File: src/rtl/core_pkg.sv
// Shared definitions for the riscv32 core front end.
//   XLEN          : architectural register / address width
//   NOP_INST      : canonical NOP (addi x0, x0, 0)
//   fetch_entry_t : {pc, inst} pair handed from fetch to decode
//   word_align    : clears the two low address bits
package core_pkg;

  localparam int unsigned XLEN = 32;
  localparam logic [XLEN-1:0] NOP_INST = 32'h0000_0013;

  typedef struct packed {
    logic [XLEN-1:0] pc;
    logic [XLEN-1:0] inst;
  } fetch_entry_t;

  function automatic logic [XLEN-1:0] word_align(input logic [XLEN-1:0] addr);
    return {addr[XLEN-1:2], 2'b00};
  endfunction

endpackage

File: src/rtl/fetch_fifo.sv
// DEPTH-entry synchronous FIFO used for the outstanding-request PC tags and
// for the fetch queue.
// Ports:
//   clk, rst_n : clock, synchronous active-low reset (storage cleared)
//   flush      : empties the FIFO (takes priority over push/pop)
//   push       : write push_data at the tail
//   push_data  : WIDTH-bit entry
//   pop        : remove the head (ignored when empty)
//   head       : current head entry
//   count      : number of valid entries, 0..DEPTH
module fetch_fifo #(
  parameter int unsigned DEPTH = 2,
  parameter int unsigned WIDTH = 64
) (
  input  logic                     clk,
  input  logic                     rst_n,
  input  logic                     flush,
  input  logic                     push,
  input  logic [WIDTH-1:0]         push_data,
  input  logic                     pop,
  output logic [WIDTH-1:0]         head,
  output logic [$clog2(DEPTH):0]   count
);

  localparam int unsigned AW = $clog2(DEPTH);
  localparam logic [AW:0] FULL = (AW + 1)'(DEPTH);

  logic [WIDTH-1:0] mem [DEPTH];
  logic [AW-1:0]    rd_ptr;
  logic [AW-1:0]    wr_ptr;
  logic             do_pop;

  assign do_pop = pop && (count != '0);
  assign head   = mem[rd_ptr];

  always_ff @(posedge clk) begin
    if (!rst_n) begin
      mem    <= '{default: '0};
      rd_ptr <= '0;
      wr_ptr <= '0;
      count  <= '0;
    end else if (flush) begin
      rd_ptr <= '0;
      wr_ptr <= '0;
      count  <= '0;
    end else begin
      if (push) begin
        mem[wr_ptr] <= push_data;
        wr_ptr      <= wr_ptr + 1'b1;
      end
      if (do_pop) begin
        rd_ptr <= rd_ptr + 1'b1;
      end
      case ({push, do_pop})
        2'b10:   count <= count + 1'b1;
        2'b01:   count <= count - 1'b1;
        default: ;
      endcase
    end
  end

  // Callers size their traffic by credits, so a push into a full FIFO
  // without a simultaneous pop is a design error.
  no_overflow: assert property (@(posedge clk) disable iff (!rst_n)
    !(push && !flush && !do_pop && (count == FULL)));

endmodule

File: src/rtl/fetch_unit.sv
// Instruction-fetch stage: holds the PC, issues in-order imem requests,
// buffers responses and hands {pc, inst} to decode.
// Optional build macro: MISALIGN_TRAP_EN (adds if_misalign and the
// misaligned-target trap entry; otherwise target low bits are ignored).
// Ports:
//   clk, rst_n                     : clock, synchronous active-low reset
//   redirect_valid, redirect_pc    : taken branch/jump from execute
//   imem_req_valid/ready/addr      : fetch request channel
//   imem_rsp_valid, imem_rsp_data  : in-order responses, no back-pressure
//   if_valid, if_ready, if_pc, if_inst : decode handshake
//   if_misalign (MISALIGN_TRAP_EN) : head is a misaligned-target trap entry
module fetch_unit
  import core_pkg::*;
#(
  parameter logic [XLEN-1:0] RESET_PC = 32'h0000_0000,
  parameter int unsigned     DEPTH    = 2
) (
  input  logic            clk,
  input  logic            rst_n,
  input  logic            redirect_valid,
  input  logic [XLEN-1:0] redirect_pc,
  output logic            imem_req_valid,
  input  logic            imem_req_ready,
  output logic [XLEN-1:0] imem_req_addr,
  input  logic            imem_rsp_valid,
  input  logic [XLEN-1:0] imem_rsp_data,
  output logic            if_valid,
  input  logic            if_ready,
  output logic [XLEN-1:0] if_pc,
  output logic [XLEN-1:0] if_inst
`ifdef MISALIGN_TRAP_EN
  ,
  output logic            if_misalign
`endif
);

  localparam int unsigned CW      = $clog2(DEPTH) + 1;
  localparam logic [CW:0] CREDITS = (CW + 1)'(DEPTH);

  logic [XLEN-1:0] pc;
  logic [CW-1:0]   out_cnt;
  logic [CW-1:0]   q_cnt;
  logic [CW-1:0]   drop_cnt;
  logic [XLEN-1:0] tag_pc;
  fetch_entry_t    q_head;
  fetch_entry_t    q_in;
  logic            credit_ok;
  logic            fetch_stop;
  logic            head_valid;
  logic            req_fire;
  logic            q_push;
  logic            q_pop;

  // Outstanding requests plus queued entries never exceed DEPTH, so every
  // response has a queue slot waiting for it.
  assign credit_ok      = ({1'b0, out_cnt} + {1'b0, q_cnt}) < CREDITS;
  assign imem_req_valid = rst_n && !redirect_valid && credit_ok && !fetch_stop;
  assign imem_req_addr  = pc;
  assign req_fire       = imem_req_valid && imem_req_ready;

  assign q_push = imem_rsp_valid && !redirect_valid && (drop_cnt == '0);
  assign q_in   = '{pc: tag_pc, inst: imem_rsp_data};

  assign if_valid = head_valid && !redirect_valid;
  assign q_pop    = if_valid && if_ready;

  fetch_fifo #(
    .DEPTH (DEPTH),
    .WIDTH (XLEN)
  ) u_tag_fifo (
    .clk       (clk),
    .rst_n     (rst_n),
    .flush     (1'b0),
    .push      (req_fire),
    .push_data (pc),
    .pop       (imem_rsp_valid),
    .head      (tag_pc),
    .count     (out_cnt)
  );

  fetch_fifo #(
    .DEPTH (DEPTH),
    .WIDTH ($bits(fetch_entry_t))
  ) u_fetch_q (
    .clk       (clk),
    .rst_n     (rst_n),
    .flush     (redirect_valid),
    .push      (q_push),
    .push_data (q_in),
    .pop       (q_pop),
    .head      (q_head),
    .count     (q_cnt)
  );

  // out_cnt already includes responses marked for dropping, so after a
  // redirect every request still in flight beyond this cycle is dropped.
  always_ff @(posedge clk) begin
    if (!rst_n) begin
      pc       <= RESET_PC;
      drop_cnt <= '0;
    end else if (redirect_valid) begin
      pc       <= word_align(redirect_pc);
      drop_cnt <= out_cnt - CW'(imem_rsp_valid);
    end else begin
      if (req_fire) begin
        pc <= pc + 32'd4;
      end
      if (imem_rsp_valid && (drop_cnt != '0)) begin
        drop_cnt <= drop_cnt - 1'b1;
      end
    end
  end

`ifdef MISALIGN_TRAP_EN
  logic            mis_flag;
  logic            mis_done;
  logic [XLEN-1:0] mis_pc;
  logic            trap_valid;

  // Trap entry appears once the queue is empty and is presented only once.
  assign fetch_stop  = mis_flag;
  assign trap_valid  = mis_flag && !mis_done && (q_cnt == '0);
  assign head_valid  = (q_cnt != '0) || trap_valid;
  assign if_pc       = trap_valid ? mis_pc : q_head.pc;
  assign if_inst     = trap_valid ? NOP_INST : q_head.inst;
  assign if_misalign = trap_valid && if_valid;

  always_ff @(posedge clk) begin
    if (!rst_n) begin
      mis_flag <= 1'b0;
      mis_done <= 1'b0;
      mis_pc   <= '0;
    end else if (redirect_valid) begin
      mis_flag <= |redirect_pc[1:0];
      mis_done <= 1'b0;
      mis_pc   <= redirect_pc;
    end else if (trap_valid && q_pop) begin
      mis_done <= 1'b1;
    end
  end
`else
  logic unused_target_low_bits;

  // Target low bits are architecturally ignored in this build.
  assign unused_target_low_bits = ^redirect_pc[1:0];
  assign fetch_stop = 1'b0;
  assign head_valid = (q_cnt != '0);
  assign if_pc      = q_head.pc;
  assign if_inst    = q_head.inst;
`endif

endmodule
File: config.mk
export PLATFORM = ihp-sg13g2
export DESIGN_NAME = fetch_unit
export DESIGN_NICKNAME = d
export VERILOG_FILES = /design/src/rtl/core_pkg.sv /design/src/rtl/fetch_fifo.sv /design/src/rtl/fetch_unit.sv
export SDC_FILE = /design/constraint.sdc
export NUM_CORES = 1
export LEC_CHECK = 0
export BUFFER_PORTS_ARGS = -buffer_cell sg13g2_buf_1
export CORE_MARGIN = 30
export CORE_UTILIZATION = 40
export CTS_BUF_LIST = sg13g2_buf_8
export DETAILED_ROUTE_END_ITERATION = 7
export GPL_TIMING_DRIVEN = 0
export HOLD_SLACK_MARGIN = 0.12
export PLACE_DENSITY = 0.59
export SETUP_SLACK_MARGIN = 0.5
export SLEW_MARGIN = 20
export SYNTH_ARGS = -nofsm -noshare
export SYNTH_HDL_FRONTEND = slang
export SYNTH_SLANG_ARGS = --single-unit
File: constraint.sdc
create_clock -name clk -period 1.8 [get_ports clk]
set_input_delay 0.27 -clock clk [delete_from_list [all_inputs] [get_ports clk]]
set_output_delay 0.27 -clock clk [all_outputs]
set_load 0.02 [all_outputs]
Word-level counts from Yosys, hierarchy flattened:

Cells that the tools add are included.

* add/sub/neg operators: 12
* $lt $le $gt $ge: 7
* equality and inequality tests: 4
* mux-type cells: 18
* bitwise gates (word level): 6
* reduce and logical (&&, ||, !) cells: 23

Operators by type and width (count)
* $mux W64: 4
* $mux W32: 6
* $bwmux W128: 1
* $bwmux W64: 1
* $demux W64 S1: 1
* $add A32 B3 Y32 const B: 1
* $demux W32 S1: 1
* $reduce_bool A2 Y1: 7
* $logic_and A1 B1 Y1: 12
* $ge A2 B2 Y1 const B: 4
* $not A1 Y2: 4
* $pmux W2 S2: 2
* $sub A2 B1 Y2 const B: 3
* $add A1 B1 Y1 const B: 4
* $add A2 B1 Y2 const B: 2
* $eq A2 B1 Y1 const B: 2
* $eq A2 B2 Y1 const B: 2
* $lt A2 B1 Y1 const B: 2
* $mux W2: 2
* $add A2 B2 Y3: 1
* $lt A3 B2 Y1 const B: 1
* $logic_not A2 Y1: 1
* $not A1 Y1: 2
* $reduce_and A2 Y1: 1
* 3 further kinds: 3

* bits in registers: 234
* input port bits: 70
* output and inout bits: 98
* logic and storage cells: 83

Depth between registers and ports, before layout:

* depth in word-level cells: 6
* depth in mapped cells: 10
* gate-level depth less buffers: 5

Hierarchy:

Synthesis repeated with hierarchy kept, for this count alone.

* cell total of the unflattened synthesis: 1302
* area, all modules: 22610.4 sq um

Modules (own cells, without submodules)
* fetch_fifo at u_fetch_q: times used 1, cells each 674, area each 12073.0 sq um, seq. area each 6466.5 sq um
* fetch_fifo at u_tag_fifo: times used 1, cells each 350, area each 6560.9 sq um, seq. area each 3331.2 sq um
* fetch_unit: times used 1, cells each 278, area each 3976.5 sq um, seq. area each 1567.6 sq um

Least setup slack after synthesis:

Ideal clock, no wire load.

* path type: input to register
* start point: input port redirect_valid
* end point: register u_tag_fifo.mem[17] in the netlist's numbering
* library setup time: 0.117 ns
* data arrival time: 1.304 ns
* data required time: 1.683 ns
* slack: 0.379 ns
* stages: 9
* buffers on the path: 4
* cell sequence: buf_2 nand2b_1 buf_2 nor4_1 and2_1 buf_1 buf_4 mux2_2 and2_1

* word-level cells in the longest chain between the ends: 4

RTL lines
* start: declaration: RTL line fetch_unit.sv:20 `input logic redirect_valid,`
* $logic_not A1 Y1: RTL line fetch_unit.sv:57 `assign imem_req_valid = rst_n && !redirect_valid && credit_ok && !fetch_stop;`
* $logic_and A1 B1 Y1 (2 in series): RTL line fetch_unit.sv:57
* $logic_and A1 B1 Y1: RTL line fetch_unit.sv:59 `assign req_fire = imem_req_valid && imem_req_ready;`
* end signal: indexed assignment: RTL line fetch_fifo.sv:48 `mem[wr_ptr] <= push_data;`
* end: declaration: RTL line fetch_fifo.sv:28 `logic [WIDTH-1:0] mem [DEPTH];`

Every way passes these cells.
A chain may end at the register's enable or synchronous reset.

Final worst setup path:

* start point: register drop_cnt[0]
* end point: register u_fetch_q.mem[10] in the netlist's numbering

* word-level cells in the longest chain between the ends: 3

RTL lines
* start: declaration: RTL line fetch_unit.sv:43 `logic [CW-1:0] drop_cnt;`
* start signal: assignment: RTL line fetch_unit.sv:103 `drop_cnt <= out_cnt - CW'(imem_rsp_valid);`
* start signal: assignment: RTL line fetch_unit.sv:109 `drop_cnt <= drop_cnt - 1'b1;`
* $logic_not A2 Y1: RTL line fetch_unit.sv:61 `assign q_push = imem_rsp_valid && !redirect_valid && (drop_cnt == '0);`
* $logic_and A1 B1 Y1: RTL line fetch_unit.sv:61
* $reduce_and A2 Y1 (no source line)
* end signal: indexed assignment: RTL line fetch_fifo.sv:48
* end: declaration: RTL line fetch_fifo.sv:28

Every way passes these cells.

==> results_dict.tcl <==
set metrics [dict create \
    worstSetupPathType "reg2reg" \
    yosysTopAreaCell "dfrbpq_1" \
    vdd_ir_drop_max_mv 5.50 \
    synth_mux_area_frac 0.166 \
    synth-simple-area-share 0.194 \
    pin_count 168 \
    fin_nets 1828 \
    vias 9737 \
    cp_slowest_cell "dfrbpq_1" \
    drive_gt1_frac 0.227 \
    reg2reg_from "drop_cnt[0]" \
    worst_pin_slew_ps 325 \
    min_to "imem_req_addr[10]" \
    drt-total-wl_mm 55.5 \
    min_period_ps 1380 \
    syn_inst 1164 \
    drtIter0Drc 616 \
    reg2reg_slack_ps 420 \
    synth_compound_area_frac 0.0570 \
    final_cell_mix "buf_1 (226), tiehi (224), dfrbpq_1 (209)" \
    timing.final.crit_share 0.769 \
    p_leak_nw 1610 \
    crit_buf_inv 6 \
    hold_depth 3 \
    cp-end-kind "flip-flop" \
    arrival_ps 1540 \
    crit_family "buffers and inverters" \
    power_density_nw_per_um2 355 \
    relSlewSlack 0.871 \
    setup_ws_ps 417 \
    die_x_um 290 \
    ant_nets 0 \
    grt_pass1_vias 10100 \
    rows 60 \
    syn_to_final_growth_pct 43.0 \
    setup-tns-final_ps 0 \
    reg2regPathDepth 11 \
    clock-sinks 224 \
    wire_per_inst_um 31.6 \
    grt_pass1_wl_mm 79.4 \
    drv_fanout 0 \
    ys_seq_elements 224 \
    finalSetupViolCount 0 \
    viasPerCell 5.54 \
    clock_path_buffers 3 \
    core_sq_um 51900 \
    chipHeight_um 290 \
    tritoncts "built" \
    synth_comb_area_leader "simple AND/OR/NAND/NOR gates" \
    placed_area_sq_um 24800 \
    synth_ff_type "dfrbpq_1" \
    final_common_cell "buf_1" \
    initial_core_util 0.406 \
    clkTransAtPathRegs_ps 40 \
    syn-cell-area_sq_um 21100 \
    place_ws_ps -66.4 \
    cts_buffers 33 \
    max_clock_freq_ghz 0.723 \
    min_path_type "in2reg" \
    critPathMaxFanout 8 \
    final_cell_area_sq_um 30200 \
    die_area_sq_um 83900 \
    cp-start-kind "flip-flop" \
    numPortBuffers 158 \
    holdCritStartpoint "redirect_pc[10]" \
    num_antenna_cells 0 \
    cts-root-buf "buf_8" \
    fillers 2709 \
    drv_cap 0 \
    max_stage_delay_ps 180 \
    nWellTaps 0 \
    antenna_found_initial 0 \
    outcome "completed" \
    clk_latency_ps 290 \
    hold_viol_final 0 \
    clock_skew_ps 17.7 \
    power_mw 10.7 \
    drc_errors 0 \
    htree_levels 2 \
    grtUsageTotal 0.0831 \
    slew_viol_final 0 \
    hpwl_mm 42.3 \
    synth_xor_area_frac 0.00826 \
    required_ps 1960 \
    drtPass1Iterations 4 \
    gp_congestion 0.515 \
    crit_chain "nand2b_1, or3_1, buf_8, or2_1, buf_2, buf_1, buf_2, buf_8, buf_16, mux2_1, and2_1" \
    syn_area_per_cell_sq_um 18.1 \
    synth.distinct_cells 34 \
    rsz0062_at_grt "yes" \
    yosysSeqAreaShare 0.520 \
    synth_warnings 1 \
    synthTopCellsByArea "dfrbpq_1 (52%), mux2_1 (16%), and2_1 (4.4%), nor3_1 (4.2%), buf_1 (3.1%)" \
    grt_max_degree 9 \
    synth_top_area_frac 0.520 \
    grt.overflow.total 0 \
    r2r_end "u_fetch_q.mem[10]" \
]
-- what timing repair did --
item                                    4_1_cts  5_1_grt
setup buffers                                47       46
endpoints found under the setup margin      275      269
hold buffers                                  1        0
hold endpoints to repair                      1        0
resized for setup                           345      190
pin swaps                                    47       79
-- sequential cells by signal, indices dropped and copies added, names as in the netlist --
register	count
u_fetch_q.mem	124
u_tag_fifo.mem	60
imem_req_addr	30
drop_cnt	2
u_fetch_q.count	2
u_tag_fifo.count	2
u_fetch_q.rd_ptr	1
u_fetch_q.wr_ptr	1
u_tag_fifo.rd_ptr	1
u_tag_fifo.wr_ptr	1
-- cells by family after synthesis --
group,Yosys count
other,2
muxes,193
xor gates and xnor gates,12
AOI/OAI and AO/OA,128
DFF,224
and+or+nand+nor,466
buffers and inverters,139
-- worst min-delay path: cells and delay by family --
family,cells,cell delay [ps]
AOI/OAI and AO/OA,1,50
buffers and inverters,1,50
and+or+nand+nor,1,30
-- stage by stage --
stage          cells  hold slack [ps]  utilization
2_1_floorplan   1390              283            -
3_3_place_gp    1548              295        0.466
3_5_place_dp    1629              297        0.477
4_1_cts         1710              133        0.543
5_1_grt         1756              135        0.581
6_report        1756              155        0.581
-- cell type report --
type	instances	area, sq um	area share
Timing Repair Buffer	333	4730	0.157
Sequential cell	224	11000	0.365
Buffer	128	2350	0.0780
Clock buffer	33	778	0.0258
Tie cell	228	1650	0.0548
Multi-Input combinational cell	799	9600	0.318
Inverter	11	59.9	0.00198
-- synth_stat cells, types with 8 or more instances --
cell      count
dfrbpq_1    224
mux2_1      191
and2_1      103
nor3_1       97
buf_1        91
nor2_1       88
nand2_1      65
a21oi_1      62
o21ai_1      49
nor2b_1      38
buf_2        28
nand4_1      19
nand3_1      18
a22oi_1      14
inv_1        11
nand2b_1      9
xor2_1        8
-- per-layer routing --
layer   vias up  track usage  wire, um
Metal1     5131            -         -
Metal2     4386        0.202     28800
Metal3      218        0.134     24300
Metal4        2      0.00267      2300
Metal5        -            0        16
-- power by group --
| group | internal (mW) | total (mW) | switching, mW |
|---|---|---|---|
| registers | 6.91 | 6.97 | 0.0581 |
| clock network | 1.35 | 2.61 | 1.26 |
| logic | 0.534 | 1.11 | 0.580 |
| total | 8.80 | 10.7 | 1.90 |
-- how the worst max path moves through the flow --
stage / from / endpoint / cells after the start
2_1_floorplan: rst_n / u_tag_fifo.mem[49] / 10
3_3_place_gp: imem_req_addr[5] / imem_req_addr[29] / 7
3_5_place_dp: imem_rsp_valid / u_fetch_q.mem[36] / 12
4_1_cts: u_fetch_q.rd_ptr / if_inst[31] / 6
5_1_grt: drop_cnt[0] / u_fetch_q.mem[61] / 11
6_report: drop_cnt[0] / u_fetch_q.mem[10] / 11
Power figures use the tool's default switching activity.
